<file path="src/rtl/lc3b_types.sv">
// Shared LC-3b control types: opcode and ALU-op encodings, write mask,
// mux-select constants and the bundle of control outputs with its idle value.
package lc3b_types;

  typedef enum logic [3:0] {
    op_br   = 4'h0,
    op_add  = 4'h1,
    op_ldb  = 4'h2,
    op_stb  = 4'h3,
    op_jsr  = 4'h4,
    op_and  = 4'h5,
    op_ldr  = 4'h6,
    op_str  = 4'h7,
    op_rti  = 4'h8,
    op_not  = 4'h9,
    op_ldi  = 4'ha,
    op_sti  = 4'hb,
    op_jmp  = 4'hc,
    op_shf  = 4'hd,
    op_lea  = 4'he,
    op_trap = 4'hf
  } lc3b_opcode;

  typedef enum logic [2:0] {
    alu_add, alu_and, alu_not, alu_pass, alu_sll, alu_srl, alu_sra
  } lc3b_aluop;

  typedef logic [1:0] lc3b_mem_wmask;

  localparam logic       PCMUX_PLUS2    = 1'b0;
  localparam logic       PCMUX_BRADD    = 1'b1;
  localparam logic       MARMUX_ALU     = 1'b0;
  localparam logic       MARMUX_PC      = 1'b1;
  localparam logic       MDRMUX_ALU     = 1'b0;
  localparam logic       MDRMUX_MEM     = 1'b1;
  localparam logic [1:0] REGMUX_ALU     = 2'd0;
  localparam logic [1:0] REGMUX_MDR     = 2'd1;
  localparam logic [1:0] REGMUX_MDR_B   = 2'd2;
  localparam logic [1:0] ALUMUX_SR2     = 2'd0;
  localparam logic [1:0] ALUMUX_OFFS6   = 2'd2;
  localparam logic       STOREMUX_SR1   = 1'b0;
  localparam logic       STOREMUX_DR    = 1'b1;
  localparam lc3b_mem_wmask WMASK_WORD  = 2'b11;
  localparam lc3b_mem_wmask WMASK_LO    = 2'b01;
  localparam lc3b_mem_wmask WMASK_HI    = 2'b10;

  typedef struct packed {
    logic          load_pc;
    logic          load_ir;
    logic          load_regfile;
    logic          load_mar;
    logic          load_mdr;
    logic          load_cc;
    logic          pcmux_sel;
    logic          marmux_sel;
    logic          mdrmux_sel;
    logic [1:0]    regfilemux_sel;
    logic [1:0]    alumux_sel;
    logic          storemux_sel;
    lc3b_aluop     aluop;
    logic          mem_read;
    logic          mem_write;
    lc3b_mem_wmask mem_byte_enable;
    logic          mem_error;
  } ctrl_t;

  localparam ctrl_t CTRL_IDLE = '{
    load_pc: 1'b0, load_ir: 1'b0, load_regfile: 1'b0, load_mar: 1'b0,
    load_mdr: 1'b0, load_cc: 1'b0, pcmux_sel: PCMUX_PLUS2,
    marmux_sel: MARMUX_ALU, mdrmux_sel: MDRMUX_ALU,
    regfilemux_sel: REGMUX_ALU, alumux_sel: ALUMUX_SR2,
    storemux_sel: STOREMUX_SR1, aluop: alu_pass, mem_read: 1'b0,
    mem_write: 1'b0, mem_byte_enable: WMASK_WORD, mem_error: 1'b0
  };

  function automatic logic is_store_op(lc3b_opcode op);
    return (op == op_str) || (op == op_stb);
  endfunction

endpackage

</file>
<file path="src/rtl/mem_wait_timer.sv">
// Bounded-wait counter for memory handshake states. Held at zero while
// clear is high, counts cycles with mem_resp low, saturates at MEM_TIMEOUT.
module mem_wait_timer #(
  parameter int MEM_TIMEOUT = 255,
  parameter int TO_WIDTH    = $clog2(MEM_TIMEOUT + 1)
) (
  input  logic clk,
  input  logic reset,
  input  logic clear,
  input  logic mem_resp,
  output logic expired
);

  localparam logic [TO_WIDTH-1:0] LIMIT = TO_WIDTH'(MEM_TIMEOUT);

  logic [TO_WIDTH-1:0] count;

  // count idle wait cycles, stopping at the limit
  always_ff @(posedge clk) begin
    if (reset || clear) begin
      count <= '0;
    end else if (!mem_resp && (count != LIMIT)) begin
      count <= count + TO_WIDTH'(1);
    end
  end

  assign expired = (count == LIMIT);

endmodule

</file>
<file path="src/rtl/lc3b_mc_control.sv">
// LC-3b multicycle control unit: fetch/decode sequencing, ALU, branch and
// load/store flows, bounded memory waits and a sticky error state.
// Byte load/store support is enabled by defining LC3B_BYTE_OPS_EN.
module lc3b_mc_control
  import lc3b_types::*;
#(
  parameter int MEM_TIMEOUT = 255,
  parameter int TO_WIDTH    = $clog2(MEM_TIMEOUT + 1)
) (
  input  logic       clk,
  input  logic       reset,
  input  logic [3:0] opcode,
  input  logic       imm_mode,
  input  logic       branch_enable,
  input  logic       mar_lsb,
  input  logic       mem_resp,
  output logic       load_pc,
  output logic       load_ir,
  output logic       load_regfile,
  output logic       load_mar,
  output logic       load_mdr,
  output logic       load_cc,
  output logic       pcmux_sel,
  output logic       marmux_sel,
  output logic       mdrmux_sel,
  output logic [1:0] regfilemux_sel,
  output logic [1:0] alumux_sel,
  output logic       storemux_sel,
  output logic [2:0] aluop,
  output logic       mem_read,
  output logic       mem_write,
  output logic [1:0] mem_byte_enable,
  output logic       mem_error
);

`ifdef LC3B_BYTE_OPS_EN
  localparam logic BYTE_OPS = 1'b1;
`else
  localparam logic BYTE_OPS = 1'b0;
`endif

  typedef enum logic [3:0] {
    FETCH1, FETCH2, FETCH3, DECODE, S_ADD, S_AND, S_NOT, S_BR, S_BR_TAKEN,
    S_CALC_ADDR, S_LD1, S_LD2, S_ST1, S_ST2, S_ERROR
  } state_t;

  state_t     state, next_state;
  lc3b_opcode op;
  ctrl_t      ctrl;
  logic       in_wait, expired;

  assign op      = lc3b_opcode'(opcode);
  assign in_wait = (state == FETCH2) || (state == S_LD1) || (state == S_ST2);

  mem_wait_timer #(.MEM_TIMEOUT(MEM_TIMEOUT), .TO_WIDTH(TO_WIDTH)) u_timer (
    .clk      (clk),
    .reset    (reset),
    .clear    (!in_wait),
    .mem_resp (mem_resp),
    .expired  (expired)
  );

  // state register
  always_ff @(posedge clk) begin
    if (reset) state <= FETCH1;
    else       state <= next_state;
  end

  // next-state and Moore outputs; outputs held idle while reset is high
  always_comb begin
    ctrl       = CTRL_IDLE;
    next_state = state;
    case (state)
      FETCH1: begin
        ctrl.load_mar   = 1'b1;
        ctrl.marmux_sel = MARMUX_PC;
        ctrl.load_pc    = 1'b1;
        ctrl.pcmux_sel  = PCMUX_PLUS2;
        next_state      = FETCH2;
      end
      FETCH2: begin
        ctrl.mem_read   = 1'b1;
        ctrl.mdrmux_sel = MDRMUX_MEM;
        ctrl.load_mdr   = 1'b1;
        if (mem_resp)     next_state = FETCH3;
        else if (expired) next_state = S_ERROR;
      end
      FETCH3: begin
        ctrl.load_ir = 1'b1;
        next_state   = DECODE;
      end
      DECODE: begin
        case (op)
          op_add:         next_state = S_ADD;
          op_and:         next_state = S_AND;
          op_not:         next_state = S_NOT;
          op_br:          next_state = S_BR;
          op_ldr, op_str: next_state = S_CALC_ADDR;
          op_ldb, op_stb: next_state = BYTE_OPS ? S_CALC_ADDR : FETCH1;
          default:        next_state = FETCH1;
        endcase
      end
      S_ADD, S_AND, S_NOT: begin
        ctrl.aluop          = (state == S_ADD) ? alu_add :
                              (state == S_AND) ? alu_and : alu_not;
        ctrl.alumux_sel     = (state == S_NOT) ? ALUMUX_SR2 : {1'b0, imm_mode};
        ctrl.load_regfile   = 1'b1;
        ctrl.regfilemux_sel = REGMUX_ALU;
        ctrl.load_cc        = 1'b1;
        next_state          = FETCH1;
      end
      S_BR:       next_state = branch_enable ? S_BR_TAKEN : FETCH1;
      S_BR_TAKEN: begin
        ctrl.load_pc   = 1'b1;
        ctrl.pcmux_sel = PCMUX_BRADD;
        next_state     = FETCH1;
      end
      S_CALC_ADDR: begin
        ctrl.alumux_sel = ALUMUX_OFFS6;
        ctrl.aluop      = alu_add;
        ctrl.load_mar   = 1'b1;
        next_state      = is_store_op(op) ? S_ST1 : S_LD1;
      end
      S_LD1: begin
        ctrl.mem_read   = 1'b1;
        ctrl.mdrmux_sel = MDRMUX_MEM;
        ctrl.load_mdr   = 1'b1;
        if (mem_resp)     next_state = S_LD2;
        else if (expired) next_state = S_ERROR;
      end
      S_LD2: begin
        ctrl.load_regfile   = 1'b1;
        ctrl.load_cc        = 1'b1;
        ctrl.regfilemux_sel = (BYTE_OPS && op == op_ldb) ? REGMUX_MDR_B : REGMUX_MDR;
        next_state          = FETCH1;
      end
      S_ST1: begin
        ctrl.storemux_sel = STOREMUX_DR;
        ctrl.mdrmux_sel   = MDRMUX_ALU;
        ctrl.aluop        = alu_pass;
        ctrl.load_mdr     = 1'b1;
        next_state        = S_ST2;
      end
      S_ST2: begin
        ctrl.mem_write = 1'b1;
        if (BYTE_OPS && op == op_stb) ctrl.mem_byte_enable = mar_lsb ? WMASK_HI : WMASK_LO;
        if (mem_resp)     next_state = FETCH1;
        else if (expired) next_state = S_ERROR;
      end
      S_ERROR: ctrl.mem_error = 1'b1;
      default: next_state = FETCH1;
    endcase
    if (reset) ctrl = CTRL_IDLE;
  end

  assign load_pc         = ctrl.load_pc;
  assign load_ir         = ctrl.load_ir;
  assign load_regfile    = ctrl.load_regfile;
  assign load_mar        = ctrl.load_mar;
  assign load_mdr        = ctrl.load_mdr;
  assign load_cc         = ctrl.load_cc;
  assign pcmux_sel       = ctrl.pcmux_sel;
  assign marmux_sel      = ctrl.marmux_sel;
  assign mdrmux_sel      = ctrl.mdrmux_sel;
  assign regfilemux_sel  = ctrl.regfilemux_sel;
  assign alumux_sel      = ctrl.alumux_sel;
  assign storemux_sel    = ctrl.storemux_sel;
  assign aluop           = ctrl.aluop;
  assign mem_read        = ctrl.mem_read;
  assign mem_write       = ctrl.mem_write;
  assign mem_byte_enable = ctrl.mem_byte_enable;
  assign mem_error       = ctrl.mem_error;

endmodule

</file>
<file path="config.mk">
export PLATFORM = asap7
export DESIGN_NAME = lc3b_mc_control
export DESIGN_NICKNAME = d
export VERILOG_FILES = /design/src/rtl/lc3b_types.sv /design/src/rtl/mem_wait_timer.sv /design/src/rtl/lc3b_mc_control.sv
export SDC_FILE = /design/constraint.sdc
export NUM_CORES = 1
export LEC_CHECK = 0
export BUFFER_PORTS_ARGS = -buffer_cell BUFx3_ASAP7_75t_R
export CAP_MARGIN = 10
export CORE_MARGIN = 2
export CORE_UTILIZATION = 40
export CORNER = BC
export DETAILED_ROUTE_END_ITERATION = 12
export GPL_TIMING_DRIVEN = 0
export PLACE_DENSITY = 0.71
export RECOVER_POWER = 100
export REMOVE_ABC_BUFFERS = 1
export SETUP_SLACK_MARGIN = 5.0
export SLEW_MARGIN = 0
export SYNTH_ARGS = -nofsm -noshare
export SYNTH_HDL_FRONTEND = slang
export SYNTH_SLANG_ARGS = --single-unit
export TNS_END_PERCENT = 1
</file>
<file path="constraint.sdc">
# times in ps, capacitances in fF
create_clock -name clk -period 510 [get_ports clk]
set_clock_uncertainty 20 [all_clocks]
set_input_delay 127.5 -clock clk [delete_from_list [all_inputs] [get_ports clk]]
set_output_delay 127.5 -clock clk [all_outputs]
set_load 2 [all_outputs]
</file>
Word-level counts from Yosys, hierarchy flattened
Memories as Yosys holds them, arrays and structs flattened. Cells that the tools add are included.

Add/subtract/negate cells: 1. Equality and inequality tests: 18. Mux-type cells: 25. Reductions and logical operators: 14.

Operator list (count): 4-bit case mux with 10 select lines (1); 4-bit == test, second input constant (7); 22-bit 2-to-1 mux (1); 4-bit by 3-bit == test with 1-bit output, second input constant (5); 4-bit 2-to-1 mux (5); 1-bit 2-to-1 mux (13); 4-bit by 2-bit == test with 1-bit output, second input constant (3); 8-bit by 1-bit adder with 8-bit output, second input constant (1); 8-bit == test, second input constant (1); 8-bit inequality test, second input constant (1); 2-bit case mux with 2 select lines (2); 2-bit OR reduction (3); 3-bit OR reduction (2); 4-bit by 1-bit == test with 1-bit output, second input constant (1); 4-bit logical NOT (1); 1-bit logical OR (4); 2-bit 2-to-1 mux (2); 4-bit OR reduction (1); 3-bit 2-to-1 mux (1); 1-bit logical NOT (2); 1-bit logical AND (1).

Register bits: 12. Bits in read-only memories: 64. Output and inout bits: 22. Logic and storage cells: 61. Memories kept: 1.

Memories: (name not given) (words 16, width 4, rd ports 1, clocked after Yosys merged registers in 0, wr ports 0, line lc3b_mc_control.sv:93) `case (op)`.

Logic depth before layout (Yosys ltp)
Gate-level depths: netlist of run 1.

Depth in word-level cells: 5. Mapped depth: 7. Mapped depth without buffers: 5.

Cells and area by module
From an unflattened synthesis of run 1, not the netlist that was laid out.

Cell total of the unflattened synthesis: 136. Area, all modules: 15.630 µm².

Modules (own cells, without submodules): lc3b_mc_control (times used 1, cells an instance 95, area an instance 9.827 µm², sequential area each 1.166 µm²); mem_wait_timer (times used 1, cells an instance 41, area an instance 5.803 µm², sequential area each 2.333 µm²).

Worst setup path after synthesis of run 1
No wires, ideal clock.

Kind: input to output. Start: input reset. End: output marmux_sel. Arrival: 215.7 ps. Data required time: 362.5 ps. Slack: 146.8 ps. Cell stages on the path: 5. Cells stage by stage: BUFx6f > INVx3 > AND2x2 > AND3x1 > AND2x2.

Longest elaborated chain between the ends: 1.

Ends and longest elaborated chain: start, declared (line lc3b_mc_control.sv:11) `input logic reset,`; 22-bit 2-to-1 mux (line lc3b_mc_control.sv:153) `if (reset) ctrl = CTRL_IDLE;`; end, declared (line lc3b_mc_control.sv:24) `output logic marmux_sel,`.

Every way passes these cells.

Final worst setup path of run 1
Ends and elaborated chain as after synthesis.

==> reports/metrics.cfg, run 1 <==
[run_status]
status=finished clean

[grt]
busiest_layer=M2
gr-usage-m4=0.0231
overflow=0
first_global_vias=1212
grt_usage=0.0424
grt_max_degree=19
use_m3=0.0857
grtUsagem2=0.0858
grt_pass1_wl_um=571

[timing]
fin_crit_sh=0.794
tightest_slew_ps=109
slew_headroom=0.659
max_freq_mhz=2470
setup_tns_ps=0
setup_viol=0
rsz0062_at_grt=no
fin_crit_ps=405
finalMaxSlewViolations=0
hold_violations=0

[yosys]
async_flop_share=0
synth_comb_area_leader=simple AND/OR/NAND/NOR gates
yosysTopAreaCellShare=0.225
yosys-top-cells-count=DFFHQNx1, AND3x1, BUFx2, OR3x1, AND2x2
synthTopCellsByArea=DFFHQNx1, AND3x1, OR3x1
ys_seq_area_frac=0.225
yosysTopAreaCell=DFFHQNx1
ys.flop_type=DFFHQNx1
yosysMostFrequentCell=DFFHQNx1
yosys_register_bits=12
yosysWarnings=1
ys_types=33
synth-compound-area-share=0.232
synthCells=138
syn_area_sq_um=15.5
synthAdderAreaFrac=0.00844
yosys.area_share.simple=0.363
avgSynthCellArea_sq_um=0.113
synth_xor_area_frac=0.0413

[floorplanning]
dieWidth_um=10.2
core-area_sq_um=36.6
die_y_um=10.2
fp.dieArea_sq_um=105
start_util=0.425
rows=22
io_pins=32

[clock_network]
cts_num_sinks=12
tritoncts=built
cts_buffer_depth=2
clk_latency_ps=30
cts_setup_buffers=0
root_buffer=BUFx2
cts_made_buffers=3
cts.reportedPaths.clkPinSlew_ps=16
cts_resized=0
cts_hold_buf=0
h-tree-depth=1

[finish]
drive_above_1_share=0.400
final_nets=167
n_antenna_cell=0
synthToLayoutAreaGrowth_pct=14.3

[power_and_ir_drop]
seqPwrFrac=0.488
vdd_drop_max_mv=1.11
p_sw_frac=0.319
p_int_mw=0.0560
p_leak_nw=11.3
p_comb_frac=0.276
total_power_mw=0.0823
powerDensity_nw_per_um2=4630
clkPwrFrac=0.235
switching_power_mw=0.0263

[job]
cap_violations=0

[routing]
ant_nets=0
wl_m4_um=37
dr.pass1.iters=2
vias_per_cell=6.25
wl_m3_um=171
drt-m2-wl_um=125
drc=0
drt_iter0_drc=41
wire_per_inst_um=1.73
dr_total_vias=1243
routed_wl_um=344

[place]
hpwl_um=276
gp_congestion=0.490
port_buffers=26

[critical_path]
cp.required_ps=363
rr_worst_depth=5
cp-end-kind=primary output
crit_arrival_ps=258
critPathKind=in2out
path_max_fanout=8
startpoint_type=input port

[hold_path]
min_path_type=reg2reg
whs_path_depth=1

==> sequential cells by signal (all words and copies together) (netlist names) <==
name and cells:
u_timer.count 8, state 4
==> worst paths after layout <==
kind	from	slack, ps	end
min	u_timer.count[7]	16	u_timer.count[7]
max	reset	105	marmux_sel
min reg2reg	u_timer.count[7]	16	u_timer.count[7]
max reg2reg	state[2]	272	state[3]
==> through the flow <==
| step | utilization | worst slack [ps] | instance area (sq um) | hold slack (ps) | cells |
|---|---|---|---|---|---|
| floorplan | - | 163 | 14.4 | 15.1 | 126 |
| global placement | 0.491 | 128 | 17.9 | 16.0 | 196 |
| detailed placement | 0.491 | 127 | 17.9 | 16.3 | 196 |
| CTS | 0.497 | 127 | 18.2 | 16.5 | 199 |
| global route | 0.486 | 99.5 | 17.8 | 17.7 | 199 |
| finish | 0.486 | 105 | 17.8 | 16.4 | 199 |
==> cell families (layout without fill, tap and decap cells) <==
kind of cell / after synthesis / after routing
buffers and inverters: 27 / 42
adders and majority gates: 1 / 1
DFF: 12 / 12
and+or+nand+nor: 61 / 61
xor gates and xnor gates: 4 / 4
other: 2 / 4
AOI/OAI and AO/OA: 31 / 31
==> layout by cell type (no fill, tap or decap), drive strengths merged, types with 6 or more instances in the layout <==
cell    synthesis  final
OR3            10     10
INV            13     13
BUF            14     29
NAND2           6      6
OR4             8      8
AND2            9      9
NOR2            6      6
OA21            6      6
AOI21           6      6
AND3           12     12
DFFHQN         12     12
==> power by group through the flow <==
stage | clock [mW] | combinational [mW] | sequential (mW)
after global routing | 0.0208 | 0.0239 | 0.0403
after CTS | 0.0196 | 0.0242 | 0.0402
after floorplan | 0 | 0.0166 | 0.0409
after detailed placement | 0 | 0.0241 | 0.0414
final | 0.0194 | 0.0227 | 0.0402
after global placement | 0 | 0.0239 | 0.0414
==> area by class of cell <==
| class | instances | area (sq um) |
|---|---|---|
| inverters | 13 | 0.656 |
| repair buffers | 26 | 2.00 |
| clock buffers | 3 | 0.219 |
| flip-flops and latches | 12 | 3.50 |
| fillers | 221 | 18.8 |
| tie cells | 4 | 0.175 |
| multi-input cells | 97 | 9.93 |
| well taps | 44 | 1.28 |
==> worst max-delay path, cell delays in order <==
cell    delay (ps)
BUFx2           19
INVx1           27
AND2x2          24
AND3x1          24
AND2x2          18
BUFx2           15
==> layer usage <==
metal,up-vias,share of wire
M7,-,0
M6,0,0
M5,0,0.029
M4,22,0.11
M3,70,0.50
M2,639,0.36
M1,512,-
No activity file was read; power rests on OpenSTA's default activity.
==> run 2, diff against run 1 <==
ABC_AREA = 1   (was unset)
PLACE_DENSITY = 0.7   (was 0.71)
clock period = 420 ps   (was 510 ps; I/O delays follow)
==> run 2 against run 1 <==
Effect of this change: power increased by 47%; sequential share of layout area is 3.1 points lower; first-iteration DRC count shrank 85%; worst hold slack better by 0.76 ps; sequential cell count did not move; sequential power rose by 24%; final cell count rose by 17%; non-clock buffer count is the same; critical endpoint is now load_mdr; largest power group unchanged.
==> reports/metrics.cfg, run 2 <==
[run_status]
status=finished clean

[hold_path]
min_path_type=reg2reg

[timing]
finalMaxSlewViolations=0
setup_tns_ps=0
rsz0062_at_grt=no
setup_viol=0
fin_crit_sh=0.869
whs_ps=17.1
fin_crit_ps=365
tightest_slew_ps=84.5
hold_violations=0
slew_headroom=0.736
max_freq_mhz=2740
setup_ws_ps=55.2

[finish]
largest_register_ffs=8
synthToLayoutAreaGrowth_pct=12.8
final_common_cell=NAND2x1
mostFrequentLayoutCells=NAND2x1, NOR2x1, AOI21x1
n_antenna_cell=0
drive_above_1_share=0.299
final_nets=195
largest-register=u_timer.count
reg_top3=u_timer.count (8), state (4)
fillCellCount=259

[power_and_ir_drop]
powerDensity_nw_per_um2=5730
clkPwrFrac=0.251
seqPwrFrac=0.410
vdd_drop_max_mv=1.07
p_sw_frac=0.375
p_comb_frac=0.339
switching_power_mw=0.0454
p_int_mw=0.0757
total_power_mw=0.121
p_leak_nw=12.6

[floorplanning]
die_y_um=10.8
rows=24
start_util=0.428
fp.dieArea_sq_um=118
core-area_sq_um=43.7
io_pins=32
dieWidth_um=10.8

[critical_path]
cp-end-kind=primary output
crit_arrival_ps=240
startpoint_type=input port
cp.required_ps=295
path_max_fanout=9
critPathKind=in2out

[routing]
wl_m3_um=175
wire_per_inst_um=1.52
dr.pass1.iters=2
drt_iter0_drc=6
vias_per_cell=5.84
dr_total_vias=1355
routed_wl_um=353
drt-m2-wl_um=135
drc=0
ant_nets=0
wl_m4_um=15

[yosys]
avgSynthCellArea_sq_um=0.115
yosysTopAreaCell=DFFHQNx1
yosysWarnings=1
yosysTopAreaCellShare=0.187
syn_area_sq_um=18.7
ys_seq_area_frac=0.187
async_flop_share=0
ys.flop_type=DFFHQNx1
yosys_register_bits=12
ys_types=30
yosysMostFrequentCell=NAND2x1
synthCells=163
yosys-top-cells-count=NAND2x1, AOI21x1, INVx1, NOR2x1, DFFHQNx1
synthTopCellsByArea=DFFHQNx1, AOI21x1, NAND2x1

[place]
hpwl_um=312
port_buffers=26
gp_congestion=0.554
dp_slack_ps=76.2

[clock_network]
cts_setup_buffers=0
cts_num_sinks=12
cts.reportedPaths.clkPinSlew_ps=17
clk_latency_ps=31
tritoncts=built
cts_made_buffers=3
root_buffer=BUFx2
cts_hold_buf=0
h-tree-depth=1
cts_resized=0
cts_buffer_depth=2

[grt]
grt_usage=0.0378
grt_pass1_wl_um=600
grt_max_degree=12
first_global_vias=1342
overflow=0

[job]
cap_violations=0

run 2: cell count changes in the layout (fill, tap and decap cells not counted), moves of 5 or more:
cell / previous run / this run
NAND2x1: 6 / 23
NOR2x2: 0 / 5
INVx1: 10 / 18
OR4x1: 8 / 0
NOR2x1: 6 / 19
OAI21x1: 3 / 10
AOI21x1: 6 / 19
OR3x1: 10 / 1
run 2: critical path: stages:
cell	delay (ps)
BUFx2	26
INVx1	29
AND3x1	32
AND2x2	18
AO21x1	11
BUFx2	15
run 2: layout make-up:
cell class,count,area [sq um],area share
Tie cell,4,0.175,0.00828
Tap cell,48,1.40,0.0663
Inverter,21,1.11,0.0525
Sequential cell,12,3.50,0.166
Timing Repair Buffer,26,2.06,0.0973
Clock buffer,4,0.335,0.0159
Multi-Input combinational cell,117,12.6,0.594
run 2: layer usage:
metal / part of all wire / vias to the layer above / GRT usage
M7: 0 / - / 0
M6: 0 / 0 / 0
M5: 0.076 / 0 / 0.0218
M4: 0.042 / 28 / 0.00764
M3: 0.50 / 66 / 0.0782
M2: 0.38 / 708 / 0.0755
M1: - / 553 / -
run 2: kinds of logic after synthesis:
kind of cell / synth area share
other: 0.00467
flip-flops: 0.187
AND/OR/NAND/NOR: 0.424
AO/OA/AOI/OAI: 0.227
XOR/XNOR: 0.0343
buffers and inverters: 0.122
run 2: worst paths after layout:
path / from / to / slack [ps] / cells after the start
max: reset / load_mdr / 55 / 6
min: u_timer.count[7] / u_timer.count[7] / 17 / 1
max reg2reg: u_timer.count[0] / u_timer.count[5] / 187 / 6
min reg2reg: u_timer.count[7] / u_timer.count[7] / 17 / 1
run 2: power by group through the flow:
stage | clock network (mW) | registers [mW] | logic (mW)
final | 0.0304 | 0.0497 | 0.0410
after global routing | 0.0328 | 0.0497 | 0.0431
after CTS | 0.0312 | 0.0500 | 0.0443
after detailed placement | 0 | 0.0516 | 0.0443
after global placement | 0 | 0.0515 | 0.0440
after floorplan | 0 | 0.0513 | 0.0324
run 2: through the flow:
stage,instance area (sq um),util,instances
6_report,21.1,0.483,232
5_1_grt,21.1,0.483,232
4_1_cts,21.7,0.495,232
3_5_place_dp,21.3,0.487,228
3_3_place_gp,21.3,0.487,228
2_1_floorplan,17.6,-,154
==> run 3, diff against run 2 <==
ABC_AREA = unset   (was 1)
PLACE_DENSITY = 0.71   (was 0.7)
==> run 3 against run 2 <==
Effect of this change: clock power down 23%; sequential power decreased by 2%; register-to-register slack lost 6 ps; non-clock buffer count stayed put; via count fell by 8.3%; sequential cell count stayed put; global-route usage up 0.46 points; largest power group unchanged; fmax is 1.3% higher; worst setup slack better by 4.8 ps; first-iteration DRC count grew to 6.3 times the previous value; die area is 11% lower; sequential share of layout area grew 3.1 points.
==> reports/metrics.cfg, run 3 (synthesis gave the netlist of run 1 again) <==
[run_status]
status=finished clean

[power_and_ir_drop]
total_power_mw=0.0999
vdd_drop_max_mv=1.34
p_leak_nw=11.3
powerDensity_nw_per_um2=5620

[critical_path]
critPathSlowestCell=INVx1
r2r_start=state[2]
path_max_fanout=8
crit_arrival_ps=235
reg2reg_slack_ps=182
startpoint_type=input port
rr_worst_depth=5
critPathKind=in2out
cp.required_ps=295
cp-end-kind=primary output
regToRegEndpoint=state[3]
slowest_delay_ps=27
path_cells=BUFx2 > INVx1 > AND2x2 > AND3x1 > AND2x2 > BUFx2

[place]
hpwl_um=276
port_buffers=26
gp_congestion=0.490
dp_slack_ps=82.3

[routing]
wl_m3_um=171
drt-m2-wl_um=125
ant_nets=0
routed_wl_um=344
dr.pass1.iters=2
wl_m4_um=37
dr_total_vias=1242
wire_per_inst_um=1.73
vias_per_cell=6.24
drt_iter0_drc=38
drc=0

[finish]
largest-register=u_timer.count
final_nets=167
synthToLayoutAreaGrowth_pct=14.4
reg_top3=u_timer.count (8), state (4)
fillCellCount=223
n_antenna_cell=0
mostFrequentLayoutCells=BUFx2, INVx1, DFFHQNx1
largest_register_ffs=8
drive_above_1_share=0.387
final_common_cell=BUFx2

[job]
cap_violations=0

[clock_network]
cts_hold_buf=0
root_buffer=BUFx2
h-tree-depth=1
cts_made_buffers=3
cts_setup_buffers=0
cts_num_sinks=12
cts.reportedPaths.clkPinSlew_ps=16
clk_latency_ps=30
tritoncts=built
cts_buffer_depth=2
cts_resized=0

[floorplanning]
core-area_sq_um=36.6
io_pins=32
dieWidth_um=10.2
die_y_um=10.2
fp.dieArea_sq_um=105
rows=22
start_util=0.425

[hold_path]
hp-start=u_timer.count[7]
whs_endpoint=u_timer.count[7]
min_path_type=reg2reg
whs_path_depth=1

[timing]
whs_ps=16.4
setup_tns_ps=0
max_freq_mhz=2780
fin_crit_sh=0.857
slew_headroom=0.659
setup_viol=0
rsz0062_at_grt=no
fin_crit_ps=360
tightest_slew_ps=109
finalMaxSlewViolations=0
hold_violations=0
setup_ws_ps=59.9

[grt]
grt_max_degree=19
first_global_vias=1212
grt_usage=0.0424
grt_pass1_wl_um=571
overflow=0

## run 3: cell count changes in the layout (fill, tap and decap cells not counted), sizes merged, moves of 7 or more
| cell | change |
|---|---|
| NAND2 | -20 |
| OR3 | +9 |
| AOI21 | -13 |
| OR4 | +8 |
| OAI21 | -7 |
| INV | -8 |
| NOR2 | -18 |
## run 3: area by class of cell
type / count / area, sq um / area share
clock buffer: 3 / 0.219 / 0.0123
multi-input combinational: 97 / 9.93 / 0.559
inverter: 13 / 0.627 / 0.0353
timing repair buffer: 26 / 2.04 / 0.115
tap: 44 / 1.28 / 0.0722
sequential: 12 / 3.50 / 0.197
tie: 4 / 0.175 / 0.00984
## run 3: worst max-delay path by stage
stage,slack [ps],startpoint,end
after floorplan,118,reset,marmux_sel
after global placement,83,reset,marmux_sel
after detailed placement,82,reset,marmux_sel
after CTS,82,reset,marmux_sel
after global routing,55,reset,marmux_sel
final,60,reset,marmux_sel
## run 3: worst max-delay path: cells and delay by family
kind	cells	cell delay, ps
and+or+nand+nor	3	66
buffers and inverters	3	61
## run 3: metal layers
layer / share of wire / track usage / vias to the layer above
M7: 0 / 0 / -
M6: 0 / 0 / 0
M5: 0.029 / 0.0115 / 0
M4: 0.11 / 0.0231 / 22
M3: 0.50 / 0.0857 / 70
M2: 0.36 / 0.0858 / 638
M1: - / - / 512
## run 3: power by group
part | switching, mW | internal [mW]
clock network | 0.0138 | 0.00968
registers | 0.00432 | 0.0444
logic | 0.0137 | 0.0139
total | 0.0318 | 0.0680
## run 3: stage by stage
stage,area [sq um],utilization,cells
floorplan,14.4,-,126
global placement,17.9,0.491,196
detailed placement,17.9,0.491,196
CTS,18.2,0.497,199
global route,17.8,0.486,199
finish,17.8,0.486,199
